--- src/rtl/coin_payer.sv ---
// Customer-side coin controller: pays a drink price from a 1/5/10-lei wallet as B pulses,
// then credits R1/R5 change and checks it against the amount paid when the bottle arrives.
module coin_payer #(
    parameter int unsigned PRICE   = 3,
    parameter int unsigned TIMEOUT = 15,
    parameter int unsigned CNT_W   = 4
) (
    input  logic             clk,
    input  logic             reset,
    input  logic             load,
    input  logic [CNT_W-1:0] load_n1,
    input  logic [CNT_W-1:0] load_n5,
    input  logic [CNT_W-1:0] load_n10,
    input  logic             buy,
    input  logic [1:0]       mode,
    input  logic             R1,
    input  logic             R5,
    input  logic             STICLA,
    output logic             B1,
    output logic             B5,
    output logic             B10,
    output logic             busy,
    output logic             done,
    output logic             err,
    output logic [CNT_W-1:0] n1,
    output logic [CNT_W-1:0] n5,
    output logic [CNT_W-1:0] n10,
    output logic [4:0]       change_sum
);

    localparam int unsigned TW = (TIMEOUT > 1) ? $clog2(TIMEOUT) : 1;

    typedef enum logic [1:0] {StIdle, StInsert, StWait} state_e;
    typedef enum logic [1:0] {Coin1, Coin5, Coin10} coin_e;

    state_e           state_q, state_d;
    coin_e            coin_q, coin_d, buy_coin;
    logic [4:0]       paid_q, paid_d;
    logic [2:0]       step_q, step_d, last_step;
    logic [TW-1:0]    timer_q, timer_d;
    logic             b1_q, b1_d, b5_q, b5_d, b10_q, b10_d;
    logic             busy_q, busy_d, done_q, done_d, err_q, err_d;
    logic [CNT_W-1:0] n1_q, n1_d, n5_q, n5_d, n10_q, n10_d;
    logic [4:0]       cs_q, cs_d, cs_sum;
    logic             funds_ok;

    // Coin choice is resolved from the wallet as it stands at the buy edge.
    always_comb begin
        buy_coin = Coin10;
        unique case (mode)
            2'b00:   buy_coin = Coin1;
            2'b01:   buy_coin = Coin5;
            2'b10:   buy_coin = Coin10;
            default: buy_coin = (n1_q >= CNT_W'(3)) ? Coin1 :
                                (n5_q != '0)        ? Coin5 : Coin10;
        endcase
        funds_ok = (buy_coin == Coin1) ? (n1_q >= CNT_W'(3)) :
                   (buy_coin == Coin5) ? (n5_q != '0) : (n10_q != '0);
        // 1-leu payment spans five INSERT cycles: pulse, gap, pulse, gap, pulse.
        last_step = (coin_q == Coin1) ? 3'd4 : 3'd0;
    end

    always_ff @(posedge clk) begin
        if (reset) state_q <= StIdle;
        else       state_q <= state_d;
    end

    always_comb begin
        state_d = state_q;
        unique case (state_q)
            StIdle:   if (!load && buy && funds_ok) state_d = StInsert;
            StInsert: if (step_q == last_step) state_d = StWait;
            StWait:   if (STICLA || timer_q == TW'(TIMEOUT - 1)) state_d = StIdle;
            default:  state_d = StIdle;
        endcase
    end

    always_comb begin
        n1_d    = n1_q;
        n5_d    = n5_q;
        n10_d   = n10_q;
        cs_d    = cs_q;
        cs_sum  = cs_q;
        paid_d  = paid_q;
        coin_d  = coin_q;
        step_d  = step_q;
        timer_d = timer_q;
        busy_d  = busy_q;
        b1_d    = 1'b0;
        b5_d    = 1'b0;
        b10_d   = 1'b0;
        done_d  = 1'b0;
        err_d   = 1'b0;
        unique case (state_q)
            StIdle: begin
                if (load) begin
                    n1_d  = load_n1;
                    n5_d  = load_n5;
                    n10_d = load_n10;
                end else if (buy) begin
                    if (!funds_ok) begin
                        err_d = 1'b1;
                    end else begin
                        busy_d = 1'b1;
                        cs_d   = '0;
                        coin_d = buy_coin;
                        step_d = '0;
                        unique case (buy_coin)
                            Coin1: begin
                                paid_d = 5'd3;
                                b1_d   = 1'b1;
                                n1_d   = n1_q - 1'b1;
                            end
                            Coin5: begin
                                paid_d = 5'd5;
                                b5_d   = 1'b1;
                                n5_d   = n5_q - 1'b1;
                            end
                            default: begin
                                paid_d = 5'd10;
                                b10_d  = 1'b1;
                                n10_d  = n10_q - 1'b1;
                            end
                        endcase
                    end
                end
            end
            StInsert: begin
                if (step_q != last_step) begin
                    step_d = step_q + 3'd1;
                    if (step_q[0]) begin
                        b1_d = 1'b1;
                        n1_d = n1_q - 1'b1;
                    end
                end else begin
                    timer_d = '0;
                end
            end
            StWait: begin
                if (R1 && n1_q != '1) n1_d = n1_q + 1'b1;
                if (R5 && n5_q != '1) n5_d = n5_q + 1'b1;
                cs_sum = cs_q + {4'b0, R1} + (R5 ? 5'd5 : 5'd0);
                cs_d   = cs_sum;
                if (STICLA) begin
                    busy_d = 1'b0;
                    if (cs_sum == paid_q - 5'(PRICE)) done_d = 1'b1;
                    else                              err_d  = 1'b1;
                end else if (timer_q == TW'(TIMEOUT - 1)) begin
                    busy_d = 1'b0;
                    err_d  = 1'b1;
                end else begin
                    timer_d = timer_q + 1'b1;
                end
            end
            default: ;
        endcase
    end

    always_ff @(posedge clk) begin
        if (reset) begin
            coin_q  <= Coin1;
            paid_q  <= '0;
            step_q  <= '0;
            timer_q <= '0;
            b1_q    <= 1'b0;
            b5_q    <= 1'b0;
            b10_q   <= 1'b0;
            busy_q  <= 1'b0;
            done_q  <= 1'b0;
            err_q   <= 1'b0;
            n1_q    <= '0;
            n5_q    <= '0;
            n10_q   <= '0;
            cs_q    <= '0;
        end else begin
            coin_q  <= coin_d;
            paid_q  <= paid_d;
            step_q  <= step_d;
            timer_q <= timer_d;
            b1_q    <= b1_d;
            b5_q    <= b5_d;
            b10_q   <= b10_d;
            busy_q  <= busy_d;
            done_q  <= done_d;
            err_q   <= err_d;
            n1_q    <= n1_d;
            n5_q    <= n5_d;
            n10_q   <= n10_d;
            cs_q    <= cs_d;
        end
    end

    assign B1         = b1_q;
    assign B5         = b5_q;
    assign B10        = b10_q;
    assign busy       = busy_q;
    assign done       = done_q;
    assign err        = err_q;
    assign n1         = n1_q;
    assign n5         = n5_q;
    assign n10        = n10_q;
    assign change_sum = cs_q;

endmodule

--- config.mk ---
export PLATFORM = ihp-sg13g2
export DESIGN_NAME = coin_payer
export DESIGN_NICKNAME = d
export VERILOG_FILES = /design/src/rtl/coin_payer.sv
export SDC_FILE = /design/constraint.sdc
export NUM_CORES = 1
export LEC_CHECK = 0
export ABC_AREA = 1
export BUFFER_PORTS_ARGS = -buffer_cell sg13g2_buf_4
export CAP_MARGIN = 20
export CORE_MARGIN = 25
export CORE_UTILIZATION = 55
export DETAILED_ROUTE_END_ITERATION = 10
export PLACE_DENSITY = 0.76
export SLEW_MARGIN = 20
export SYNTH_ARGS = -nofsm -noshare
export SYNTH_HDL_FRONTEND = slang
export SYNTH_SLANG_ARGS = --single-unit
--- constraint.sdc ---
create_clock -name clk -period 3 [get_ports clk]
set_input_delay 0.6 -clock clk [delete_from_list [all_inputs] [get_ports clk]]
set_output_delay 0.6 -clock clk [all_outputs]
set_load 0.02 [all_outputs]
# [Word level (Yosys, flattened, before mapping)]
# Index checks and enable logic that the tools add are counted.
[totals] reg_bits=39 latch_bits=0 ram_bits=0 rom_bits=0 input_bits=21 output_inout_bits=23 elab_cells=158 memories=0
[op_classes] add_sub_neg=10 n_mul=0 div=0 magnitude_cmp=1 n_eq_ne=30 shifts=0 mux=66 bitwise=6 n_reduce_logical=30
[op_table] cell="$mux W4" n=19
[op_table] cell="$ne A2 B2 Y1 const B" n=13
[op_table] cell="$pmux W4 S2" n=3
[op_table] cell="$mux W1" n=22
[op_table] cell="$mux W3" n=6
[op_table] cell="$reduce_and A4 Y1" n=4
[op_table] cell="$mux W5" n=3
[op_table] cell="$ne A3 B3 Y1 const B" n=5
[op_table] cell="$reduce_and A5 Y1" n=3
[op_table] cell="$add A4 B1 Y4 const B" n=3
[op_table] cell="$pmux W2 S3" n=2
[op_table] cell="$pmux W4 S3" n=1
[op_table] cell="$sub A4 B1 Y4 const B" n=3
[op_table] cell="$mux W2" n=5
[op_table] cell="$pmux W5 S2" n=1
[op_table] cell="$reduce_bool A2 Y1" n=5
[op_table] cell="$logic_not A2 Y1" n=4
[op_table] cell="$ne A4 B4 Y1 const B" n=2
[op_table] cell="$reduce_bool A4 Y1" n=2
[op_table] cell="$reduce_and A7 Y1" n=1
[op_table] cell="$eq A2 B1 Y1 const B" n=3
[op_table] cell="$not A1 Y1" n=6
[op_table] cell="$pmux W1 S2" n=3
[op_table] cell="$pmux W3 S2" n=1
[op_table] cell="other kinds (19)" n=23

# [Longest topological paths before layout]
# Gate-level depths: netlist of run 1.
[logic_depth] ltp_word=11 depth_mapped=15

# [Least setup slack after synthesis of run 1]
# No wires, ideal clock.
[synth_path] path_type="in2reg" from="input R1" to="register err_q, in the netlist err" t_arrival_ns=1.410 slack_ns=1.468 stages=12 cell_sequence="inv_1 > o21ai_1 > nand2_1 > xnor2_1 > nand2_1 > nand2_1 > nor2_1 > nand2_1 > nor2_1 > nand2_1 > nand2_1 > a21oi_1"
[synth_via] elab_chain_len=6
[synth_lines] item="from (decl)" line="16" source="input logic R1,"
[synth_lines] item="$add A5 B1 Y5" line="142" source="cs_sum = cs_q + {4'b0, R1} + (R5 ? 5'd5 : 5'd0);"
[synth_lines] item="$add A5 B3 Y5" line="142"
[synth_lines] item="$eq A5 B5 Y1" line="146" source="if (cs_sum == paid_q - 5'(PRICE)) done_d = 1'b1;"
[synth_lines] item="$mux W1" line="146"
[synth_lines] item="$mux W1" line="144" source="if (STICLA) begin"
[synth_lines] item="$pmux W1 S2" line="94" source="unique case (state_q)"
[synth_lines] item="to (signal assigned)" line="185" source="err_q <= err_d;"
[synth_lines] item="to (decl)" line="42" source="logic busy_q, busy_d, done_q, done_d, err_q, err_d;"
# No other way between the ends.
# A chain may end at the register's enable or synchronous reset.

# [Worst setup path in the final report of run 1]
[layout_path] from="register n5_q[0], in the netlist n5[0]" to="register coin_q[1]"
[layout_via] elab_chain_len=8 elab_cells_between_ends=9 classes_between="1 x eq/ne; 5 x mux; 3 x reduce/logical"
[layout_lines] item="from (decl)" line="43" source="logic [CNT_W-1:0] n1_q, n1_d, n5_q, n5_d, n10_q, n10_d;"
[layout_lines] item="from (signal assigned)" line="187" source="n5_q <= n5_d;"
[layout_lines] item="$reduce_bool A4 Y1 *" line="55, 58"
[layout_lines] item="$mux W2" line="55" source="(n5_q != '0) ? Coin5 : Coin10;"
[layout_lines] item="$mux W2" line="54" source="default: buy_coin = (n1_q >= CNT_W'(3)) ? Coin1 :"
[layout_lines] item="$pmux W2 S3" line="50" source="unique case (mode)"
[layout_lines] item="$eq A2 B1 Y1" line="58" source="(buy_coin == Coin5) ? (n5_q != '0) : (n10_q != '0);"
[layout_lines] item="$mux W1" line="58"
[layout_lines] item="$mux W1" line="57" source="funds_ok = (buy_coin == Coin1) ? (n1_q >= CNT_W'(3)) :"
[layout_lines] item="$reduce_and A4 Y1 (no source line)"
[layout_lines] item="to (signal assigned)" line="161" source="coin_q <= Coin1;"
[layout_lines] item="to (signal assigned)" line="176" source="coin_q <= coin_d;"
[layout_lines] item="to (decl)" line="37" source="coin_e coin_q, coin_d, buy_coin;"
# Mark *: on every way between the ends. The rest lies on a longest branch, timed or not.

==> qor.csv, run 1 <==
stage,metric,value,unit
run_status,status,completed,
clock_tree,worst skew pair latency,230,ps
finish,"most common cell after layout, fill and taps aside",nand2_1,
timing,skew final,5.770,ps
timing,min cycle time layout,1571,ps
clock_tree,H-tree Lvls,3,
pwr,switch share,26.44,%
timing,max-fanout violation count,0,
finish,Final #Nets,453,
pwr,Pint,0.9705,mW
clock_tree,Post-CTS Setup Inserts,0,
clock_tree,clock-pin slew on the worst setup and hold paths,40,ps
placed_design,placed inst area,5171,sq um
die,IO Pins,44,
pwr,combinational share of power,25.7,%
detailed_routing,vias post-DR,2361,
clock_tree,clock tree from TritonCTS,built,
detailed_routing,DRC Markers,0,
worst_setup_path,critical path class,flop to flop,
clock_tree,CTS buffer count,9,
placed_design,GP Congestion,0.4991,
worst_setup_path,Critical Path Fanout Max,6,
grt,gr ovfl total,0,
pwr,Clock power frac,17.5,%
die,DIE WIDTH,138.3,microns
finish,layout cell share with drive strength beyond 1,15.67,%
clock_tree,cts repair resizes,0,
placed_design,Buffers on Ports,43,
logic_synthesis,area of the mapped netlist,4293,sq um
placed_design,dpl hpwl,6.901,mm
detailed_routing,routed vias/inst,5.440,
finish,Area growth syn-to-layout,24.01,%
pwr,pwr/cell area,247.9,nW/um^2
die,Die Span Y,138.3,microns
logic_synthesis,Post-Synthesis Cells,342,
clock_tree,# clock sinks,36,
detailed_routing,DR pass1 iterations,4,
worst_setup_path,WP data required,3100,ps
detailed_routing,Routed WL,8.462,mm
grt,largest net degree at the start of global routing,9,
timing,normalized max-slew margin,89.33,%
timing,Max Freq,636.7,MHz
die,row cnt,22,
clock_tree,clock buffer depth,2,
pwr,Pwr Total,1.320,mW
clock_tree,Root Buffer,buf_4,
timing,Setup TNS,0,ps
pwr,Net Switching,0.3489,mW
job,max_cap viols,0,
detailed_routing,wl on Metal2,4.423,mm
detailed_routing,Routed Antenna Nets,0,
worst_setup_path,CP Launch Type,flop,
worst_setup_path,Worst setup EP type,flop,
timing,"Hold Vio Cnt, Final",0,
finish,final instance area,5323,sq um
grt,initial antenna violation count,0,
grt,number of global-route vias before repair,2317,
logic_synthesis,Syn Area/Cell,12.55,sq um
detailed_routing,Metal3 WL post-DR,3.797,mm
timing,Final Cycle Share,52.35,%
grt,total track usage,6.206,%
timing,unrepaired setup endpoints after global routing,no,
die,# Taps,0,
pwr,Peak VDD IR,3.018,mV
logic_synthesis,"Seq/Total Area, Yosys",41.08,%
grt,first-pass GRT wire length,13.69,mm
finish,"commonest non-fill, non-tap cells in the layout","nand2_1, nor2_1, buf_4",
die,die area,19140,sq um
pwr,Leakage Power,147.1,nW
die,core area,7305,sq um
timing,Final Max Tran Viols,0,
hold_path,HP Class,flop to flop,
logic_synthesis,Yosys warnings,1,
clock_tree,hold_buf cts,0,
worst_setup_path,critical path arrival,1670,ps
timing,worst slew pin tran,267.6,ps
detailed_routing,initial detailed-routing violation count,124,
logic_synthesis,Cell variety after synth,25,
pwr,sequential power share,56.8,%
worst_setup_path,R2R Setup Slk,1430,ps
logic_synthesis,"FF+latch count, synth",36,
detailed_routing,Routed Metal4 length,241,microns
die,Starting Density,58.77,%
finish,antenna cells,0,
detailed_routing,uppermost routed layer,Metal4,
timing,count of final setup violators,0,
detailed_routing,routed len/inst,19.50,microns
logic_synthesis,ys flop type,dfrbpq_1,
finish,Util after Layout,72.88,%
-- worst paths after layout --
check / startpoint / endpoint / depth (start not counted)
worst max register to register: n5[0] / coin_q[1] / 12
worst min register to register: timer_q[2] / timer_q[2] / 2
worst max-delay path: n5[0] / coin_q[1] / 12
worst min-delay path: timer_q[2] / timer_q[2] / 2
-- cells by family (layout without fill, tap and decap cells) --
kind of cell              after synthesis  in the layout  share of synthesized area, %
AOI/OAI and AO/OA                      47             47                         10.81
xor gates and xnor gates               12             12                         4.058
buffers and inverters                  44            101                         6.044
DFF                                    36             36                         41.08
other                                   1             36                        0.1691
and+or+nand+nor                       202            202                         37.83
-- layout make-up --
type,instances,area [sq um]
Fill cell,381,1981
Inverter,40,223.2
Clock buffer,9,130.6
Clock inverter,4,21.77
Timing Repair Buffer,48,660.4
Sequential cell,36,1764
Multi-Input combinational cell,261,2263
Tie cell,36,261.3
-- power groups by stage --
| stage | clock network [mW] | registers [mW] | logic, mW |
|---|---|---|---|
| 2_1_floorplan | 0 | 0.771 | 0.206 |
| 3_3_place_gp | 0 | 0.757 | 0.328 |
| 3_5_place_dp | 0 | 0.758 | 0.339 |
| 4_1_cts | 0.237 | 0.750 | 0.340 |
| 5_1_grt | 0.256 | 0.756 | 0.378 |
| 6_report | 0.231 | 0.750 | 0.339 |
-- worst max-delay path, stage by stage (launching register included) --
cell	delay (ps)
dfrbpq_1	230
nor2_2	90
nand3_1	180
nand2_1	90
nand2_2	60
nand2_2	60
nand3_1	150
nand2_2	100
nand2_2	110
buf_1	140
inv_2	50
nand2_1	90
a21oi_1	80
-- per-layer routing --
layer	vias to the layer above	GRT usage (%)
Metal5	-	0
Metal4	0	0.07031
Metal3	62	9.867
Metal2	1023	15.51
Metal1	1276	-
-- registers in the layout (all words and copies together) (netlist names), 2 cells and up --
register    cells
change_sum      5
coin_q          2
n1              4
n10             4
n5              4
paid_q          2
state_q         2
step_q          3
timer_q         4
-- cell usage after synthesis (all sizes together) (2+ instances only) --
cell | count | area share (%)
nor2b | 9 | 1.9
dfrbpq | 36 | 41
a21oi | 24 | 5.1
xnor2 | 8 | 2.7
buf | 4 | 0.85
nand3b | 2 | 0.59
and2 | 4 | 0.85
nand3 | 28 | 5.9
nor3 | 5 | 1.1
xor2 | 4 | 1.4
nand2b | 4 | 0.85
inv | 40 | 5.2
nand2 | 85 | 15
o21ai | 11 | 2.3
nor2 | 63 | 11
a22oi | 7 | 1.8
a221oi | 4 | 1.4
-- through the flow --
step / setup WS [ps] / std cells / hold WS [ps]
floorplan: 1468 / 377 / 279.8
global placement: 1282 / 421 / 294.9
detailed placement: 1251 / 421 / 298.9
CTS: 1429 / 434 / 309.6
global route: 1253 / 434 / 324.5
finish: 1429 / 434 / 305.8
Note: power is estimated with default switching activity, not from simulation.
==> run 2: changes to the inputs <==
--- a/config.mk
+++ b/config.mk
@@ -5,13 +5,13 @@
 export SDC_FILE = /design/constraint.sdc
 export NUM_CORES = 1
 export LEC_CHECK = 0
-export ABC_AREA = 1
+export ABC_AREA = 0
 export BUFFER_PORTS_ARGS = -buffer_cell sg13g2_buf_4
 export CAP_MARGIN = 20
 export CORE_MARGIN = 25
-export CORE_UTILIZATION = 55
+export CORE_UTILIZATION = 52
 export DETAILED_ROUTE_END_ITERATION = 10
-export PLACE_DENSITY = 0.76
+export PLACE_DENSITY = 0.75
 export SLEW_MARGIN = 20
 export SYNTH_ARGS = -nofsm -noshare
 export SYNTH_HDL_FRONTEND = slang
==> constraint.sdc (replaced) <==
create_clock -name clk -period 1.3 [get_ports clk]
set_input_delay 0.26 -clock clk [delete_from_list [all_inputs] [get_ports clk]]
set_output_delay 0.26 -clock clk [all_outputs]
set_load 0.02 [all_outputs]
==> run 2 against run 1 <==
Effect of this change: first-iteration DRC count up 56%; non-clock buffer count rose by 27; synthesized cell count fell by 3.8%; highest routed layer is now Metal5; critical path depth down 5; global-route usage is 0.13 points higher; synthesized area up 8.7%; via count grew 7.3%; critical endpoint is now change_sum[2]; combinational power increased by 83%; die area grew 9.4%.
==> qor.csv, run 2 <==
stage,metric,value,unit,change
worst_setup_path,CP Launch Type,flop,,
worst_setup_path,peak per-stage delay on the critical path,230,ps,about the same
finish,layout cell share with drive strength beyond 1,17.01,%,+1.3 points
detailed_routing,routed len/inst,22.26,microns,+14%
timing,unrepaired setup endpoints after global routing,no,,
grt,total track usage,6.334,%,+0.13 points
timing,Max Freq,823.1,MHz,+29%
timing,Final Cycle Share,93.46,%,+41 points
placed_design,GP Congestion,0.4814,,-3.5%
worst_setup_path,Worst setup EP type,flop,,
pwr,Peak VDD IR,3.085,mV,+2.2%
clock_tree,CTS buffer count,9,,unchanged
finish,"commonest non-fill, non-tap cells in the layout","buf_4, dfrbpq_1, tiehi",,
clock_tree,worst skew pair latency,240,ps,about the same
detailed_routing,Routed WL,9.682,mm,+14%
finish,Area growth syn-to-layout,22.75,%,
detailed_routing,Metal3 WL post-DR,3.981,mm,+4.8%
grt,gr ovfl total,0,,unchanged
finish,Final #Nets,454,,+0.22%
worst_setup_path,"most used cell, CP",a22oi_1,,
clock_tree,# clock sinks,36,,unchanged
finish,antenna cells,0,,unchanged
timing,Final Max Tran Viols,0,,unchanged
worst_setup_path,critical path arrival,1320,ps,-350 ps
worst_setup_path,critical path class,flop to flop,,
finish,"most common cell after layout, fill and taps aside",buf_4,,
timing,count of final setup violators,0,,unchanged
placed_design,Inst Count DP,420,,-0.24%
placed_design,dpl hpwl,7.702,mm,+12%
timing,skew final,6.532,ps,+0.7624 ps
logic_synthesis,Syn Area/Cell,14.18,sq um,+13%
worst_setup_path,crit path cell chain,or4_1 -> a22oi_1 -> a21oi_2 -> o21ai_1 -> buf_2 -> a22oi_1 -> nor2_1,,
run_status,status,completed,,
die,# Taps,0,,unchanged
timing,min cycle time layout,1215,ps,-355.6 ps
timing,"Hold Vio Cnt, Final",0,,unchanged
detailed_routing,routed vias/inst,5.823,,+7.0%
detailed_routing,initial detailed-routing violation count,193,,+56%
detailed_routing,wl on Metal2,5.336,mm,+21%
detailed_routing,vias post-DR,2533,,+7.3%
logic_synthesis,Cell variety after synth,35,,+40%
detailed_routing,Routed Antenna Nets,0,,unchanged
logic_synthesis,ys flop type,dfrbpq_1,,
detailed_routing,DRC Markers,0,,unchanged
pwr,Pwr Total,2.804,mW,+110%
logic_synthesis,Yosys warnings,1,,unchanged
worst_setup_path,Critical Path Fanout Max,5,,-1
logic_synthesis,Post-Synthesis Cells,329,,-3.8%
clock_tree,H-tree Lvls,3,,unchanged
logic_synthesis,top cell type by total area after synthesis,dfrbpq_1,,
die,die area,20940,sq um,+9.4%
grt,first-pass GRT wire length,15.24,mm,+11%
worst_setup_path,WP data required,1410,ps,-1690 ps
logic_synthesis,"Seq/Total Area, Yosys",37.81,%,-3.3 points
grt,number of global-route vias before repair,2480,,+7.0%
timing,Setup TNS,0,ps,unchanged
die,core area,8535,sq um,+17%
die,IO Pins,44,,unchanged
detailed_routing,Routed Metal4 length,321,microns,+33%
die,Starting Density,54.66,%,-4.1 points
detailed_routing,DR pass1 iterations,4,,unchanged
clock_tree,clock buffer depth,2,,unchanged
die,Die Span Y,144.7,microns,+4.6%
logic_synthesis,Area contributors post-synth,"dfrbpq_1, o21ai_1, a21oi_1",,
logic_synthesis,"FF+latch count, synth",36,,unchanged
worst_setup_path,"Slowest-stage cell, CP",or4_1,,
timing,normalized max-slew margin,90.99,%,+1.7 points
logic_synthesis,Post-synth top cells,"dfrbpq_1, nor2_1, o21ai_1, a21oi_1, nand2_1",,
finish,max reg flops,5,,unchanged
logic_synthesis,most common cell in the netlist,dfrbpq_1,,
clock_tree,Root Buffer,buf_4,,
logic_synthesis,area of the mapped netlist,4665,sq um,+8.7%
hold_path,HP Class,primary input to flop,,
placed_design,Buffers on Ports,43,,unchanged
job,max_cap viols,0,,unchanged
clock_tree,clock tree from TritonCTS,built,,
timing,max-fanout violation count,0,,unchanged
grt,largest net degree at the start of global routing,9,,unchanged
pwr,pwr/cell area,489.7,nW/um^2,+98%
die,DIE WIDTH,144.7,microns,+4.6%
clock_tree,clock-pin slew on the worst setup and hold paths,50,ps,about the same
finish,Finished Layout Cells,435,,+0.23%
logic_synthesis,Yosys top cell area share,37.81,%,-3.3 points
pwr,Leakage Power,198.3,nW,+35%
die,row cnt,24,,+9.1%
timing,worst slew pin tran,226.0,ps,-41.59 ps
grt,initial antenna violation count,0,,unchanged
-- run 2: cell count changes in the layout (fill, tap and decap cells not counted), sizes merged, moves of 9 or more --
cell	change
and2	+9
buf	+27
inv	-25
nand2	-64
nand3	-14
nor2	-27
o21ai	+21
-- run 2: repair_timing --
action	4_1_cts	5_1_grt
setup buffers	0	2
hold buffers	0	0
endpoints found under the hold margin	0	0
gates resized for setup	0	2
setup endpoints to repair	0	7
-- run 2: final timing paths --
path                    to  cells past startpoint  slack [ps]       start
max reg2reg  change_sum[2]                      7          90       n5[2]
min             state_q[1]                      2         170       reset
min reg2reg     timer_q[0]                      2         330  timer_q[0]
max          change_sum[2]                      7          90       n5[2]
-- run 2: final cells by class --
| cell class | count | area [sq um] |
|---|---|---|
| flip-flops and latches | 36 | 1764 |
| fillers | 471 | 2809 |
| clock buffers | 9 | 130.6 |
| repair buffers | 75 | 870.9 |
| tie cells | 36 | 261.3 |
| multi-input cells | 260 | 2596 |
| inverters | 15 | 81.65 |
| clock inverters | 4 | 21.77 |
-- run 2: through the flow --
step                utilization, %  cell area, sq um  worst slack, ps  hold slack, ps
floorplan                        -              4919            129.7           292.9
global placement             65.03              5550            22.58           306.8
detailed placement           65.03              5550           -33.60           320.4
CTS                          66.82              5703            43.67           165.9
global route                 67.09              5726            1.050           151.7
finish                       67.09              5726            85.04           174.0
-- run 2: where the power goes --
group          switching, mW  internal (mW)
clock                  0.284          0.263
sequential            0.0461           1.59
combinational          0.343          0.279
total                  0.673           2.13
-- run 2: logic make-up after synthesis --
logic type / after synthesis / share of synthesized area, %
AOI/OAI and AO/OA: 94 / 20.84
xor gates and xnor gates: 18 / 5.602
buffers and inverters: 32 / 6.457
DFF: 36 / 37.81
muxes: 3 / 1.167
other: 1 / 0.1556
and+or+nand+nor: 145 / 27.97
-- run 2: critical path, delay by kind of cell (launching register included) --
family / cells / cell delay (ps)
DFF: 1 / 220
buffers and inverters: 1 / 120
and+or+nand+nor: 2 / 300
AOI/OAI and AO/OA: 4 / 440
-- run 2: layer usage --
layer	vias to the layer above	GRT usage, %	share of wire (%)
Metal1	1351	-	-
Metal2	1120	16.13	55
Metal3	60	9.707	41
Metal4	2	0.2567	3.3
Metal5	-	0	0.43
==> run 3: changes to the inputs <==
--- a/config.mk
+++ b/config.mk
@@ -9,7 +9,7 @@
 export BUFFER_PORTS_ARGS = -buffer_cell sg13g2_buf_4
 export CAP_MARGIN = 20
 export CORE_MARGIN = 25
-export CORE_UTILIZATION = 52
+export CORE_UTILIZATION = 55
 export DETAILED_ROUTE_END_ITERATION = 10
 export PLACE_DENSITY = 0.75
 export SLEW_MARGIN = 20
==> constraint.sdc (replaced) <==
create_clock -name clk -period 1.6 [get_ports clk]
set_input_delay 0.32 -clock clk [delete_from_list [all_inputs] [get_ports clk]]
set_output_delay 0.32 -clock clk [all_outputs]
set_load 0.02 [all_outputs]
==> run 3 against run 2 <==
Effect of this change: routed wire length increased by 1.3%; clock skew increased by 0.70 ps; flip-flop and latch count unchanged; sequential power decreased by 18%; register-to-register slack improved by 170 ps; die area decreased by 3.6%; count of clock-buffer cells in the layout unchanged; utilization increased by 4.2 points; clock power decreased by 21%.
==> qor.csv, run 3 (synthesized netlist as in run 2, its figures left out) <==
stage,metric,value,unit,change
timing,post-route worst setup slack,259.6,ps,+174.6 ps
pwr,pwr/cell area,400.7,nW/um^2,-18%
finish,"most common cell after layout, fill and taps aside",buf_4,,
worst_setup_path,peak per-stage delay on the critical path,210,ps,-20 ps
clock_tree,Root Buffer,buf_4,,
finish,multi-input logic area,2593,sq um,-0.14%
die,DIE WIDTH,142.1,microns,-1.8%
clock_tree,worst skew pair latency,220,ps,-20 ps
worst_setup_path,"CP delay by family, top",simple AND/OR/NAND/NOR gates,,
detailed_routing,vias post-DR,2525,,-0.32%
timing,WHS,330.0,ps,+156.0 ps
die,core area,7929,sq um,-7.1%
worst_setup_path,critical register-to-register path endpoint,n10[2],,
placed_design,pre-CTS setup slack,232.8,ps,+266.4 ps
worst_setup_path,Reg2Reg Depth,7,,unchanged
worst_setup_path,critical path arrival,1440,ps,+120 ps
timing,Final Cycle Share,83.77,%,-9.7 points
finish,Finished Layout Cells,427,,-1.8%
worst_setup_path,Worst setup EP type,flop,,
finish,"commonest non-fill, non-tap cells in the layout","buf_4, dfrbpq_1, tiehi",,
finish,register area,1764,sq um,unchanged
timing,max-fanout violation count,0,,unchanged
clock_tree,Post-CTS Setup Inserts,0,,unchanged
clock_tree,hold_buf cts,0,,unchanged
grt,first-pass GRT wire length,15.86,mm,+4.1%
worst_setup_path,"most used cell, CP",a21oi_2,,
worst_setup_path,crit path cell chain,buf_1 -> nor4_2 -> nand3_1 -> a21oi_2 -> nor2b_2 -> a21o_1 -> a21oi_2,,
placed_design,GP Congestion,0.5069,,+5.3%
finish,antenna cells,0,,unchanged
finish,Final #Nets,446,,-1.8%
worst_setup_path,R2R Setup Slk,260,ps,+170 ps
clock_tree,clock tree from TritonCTS,built,,
hold_path,HP Class,flop to flop,,
detailed_routing,DRC Markers,0,,unchanged
grt,gr ovfl total,0,,unchanged
timing,Setup TNS,0,ps,unchanged
detailed_routing,initial detailed-routing violation count,156,,-19%
finish,FILL cells,415,,-12%
timing,skew final,7.236,ps,+0.7038 ps
timing,min cycle time layout,1340,ps,+125.4 ps
job,max_cap viols,0,,unchanged
pwr,Peak VDD IR,3.656,mV,+19%
clock_tree,clock-pin slew on the worst setup and hold paths,40,ps,about the same
timing,count of final setup violators,0,,unchanged
clock_tree,clock buffer depth,2,,unchanged
grt,largest net degree at the start of global routing,9,,unchanged
placed_design,dpl hpwl,7.737,mm,+0.45%
detailed_routing,routed len/inst,22.96,microns,+3.2%
die,Die Span Y,142.1,microns,-1.8%
clock_tree,CTS buffer count,9,,unchanged
worst_setup_path,cell count along the critical path,7,,unchanged
die,row cnt,23,,-4.2%
clock_tree,# clock sinks,36,,unchanged
worst_setup_path,critical path endpoint,n10[2],,
die,Starting Density,58.83,%,+4.2 points
timing,normalized max-slew margin,86.81,%,-4.2 points
timing,"Hold Vio Cnt, Final",0,,unchanged
detailed_routing,DR pass1 iterations,4,,unchanged
timing,Max Freq,746.1,MHz,-9.4%
timing,unrepaired setup endpoints after global routing,no,,
grt,initial antenna violation count,0,,unchanged
detailed_routing,Routed WL,9.805,mm,+1.3%
finish,Area growth syn-to-layout,21.20,%,
detailed_routing,Routed Antenna Nets,0,,unchanged
placed_design,Buffers on Ports,43,,unchanged
die,die area,20190,sq um,-3.6%
detailed_routing,Routed Metal4 length,249,microns,-22%
worst_setup_path,CP Launch Type,flop,,
worst_setup_path,"Slowest-stage cell, CP",dfrbpq_1,,
pwr,Pwr Total,2.265,mW,-19%
finish,layout cell share with drive strength beyond 1,15.69,%,-1.3 points
clock_tree,H-tree Lvls,3,,unchanged
timing,Final Max Tran Viols,0,,unchanged
detailed_routing,routed vias/inst,5.913,,+1.6%
clock_tree,cts repair resizes,0,,unchanged
die,IO Pins,44,,unchanged
worst_setup_path,Worst Setup SP,n5[1],,
run_status,status,completed,,
worst_setup_path,Worst Path Buf+Inv,1,,unchanged
grt,total track usage,7.006,%,+0.67 points
timing,worst slew pin tran,330.7,ps,+104.7 ps
grt,number of global-route vias before repair,2579,,+4.0%
die,# Taps,0,,unchanged
detailed_routing,wl on Metal2,5.452,mm,+2.2%
detailed_routing,Metal3 WL post-DR,4.100,mm,+3.0%
pwr,Leakage Power,166.9,nW,-16%
worst_setup_path,critical path class,flop to flop,,
finish,max reg flops,5,,unchanged
worst_setup_path,reg2reg start,n5[1],,
placed_design,Inst Count DP,414,,-1.4%
worst_setup_path,WP data required,1700,ps,+290 ps
worst_setup_path,Critical Path Fanout Max,5,,unchanged
-- run 3: changes by cell type in the layout (fill, tap and decap cells not counted) --
cell,delta
buf_2,-6
nand2_1,+1
buf_1,-2
nand2_2,-1
-- run 3: metal layers --
layer,vias to the layer above,GRT usage [%],share of wire [%]
Metal1,1336,-,-
Metal2,1128,18.15,56
Metal3,59,10.60,42
Metal4,2,0.1860,2.5
Metal5,-,0,0.020
-- run 3: area by class of cell --
type / instances / area share [%]
clock buffer: 9 / 2.311
clock inverter: 4 / 0.3851
tie: 36 / 4.621
inverter: 15 / 1.444
timing repair buffer: 67 / 14.18
sequential: 36 / 31.19
multi-input combinational: 260 / 45.86
-- run 3: metrics by stage --
| stage | util (%) | instance area (sq um) |
|---|---|---|
| after detailed placement | 69.38 | 5501 |
| after global routing | 71.30 | 5654 |
| after floorplan | - | 4919 |
| final | 71.30 | 5654 |
| after global placement | 69.38 | 5501 |
| after CTS | 71.30 | 5654 |
-- run 3: report_power, final --
group	internal [mW]	switching [mW]	total, mW
sequential	1.29	0.0510	1.34
clock	0.214	0.217	0.431
combinational	0.220	0.272	0.492
total	1.73	0.540	2.27
-- run 3: worst register-to-register path, stage by stage (launching register included) --
cell and delay [ps]:
dfrbpq_1 210, buf_1 120, nor4_2 210, nand3_1 170, a21oi_2 150, nor2b_2 160
a21o_1 130, a21oi_2 60
-- run 3: how the worst min path moves through the flow --
stage / end / from / depth (start not counted)
2_1_floorplan: timer_q[0] / timer_q[0] / 2
3_3_place_gp: busy / busy / 2
3_5_place_dp: timer_q[0] / timer_q[0] / 2
4_1_cts: n10[1] / load_n10[1] / 3
5_1_grt: err / reset / 4
6_report: busy / busy / 2
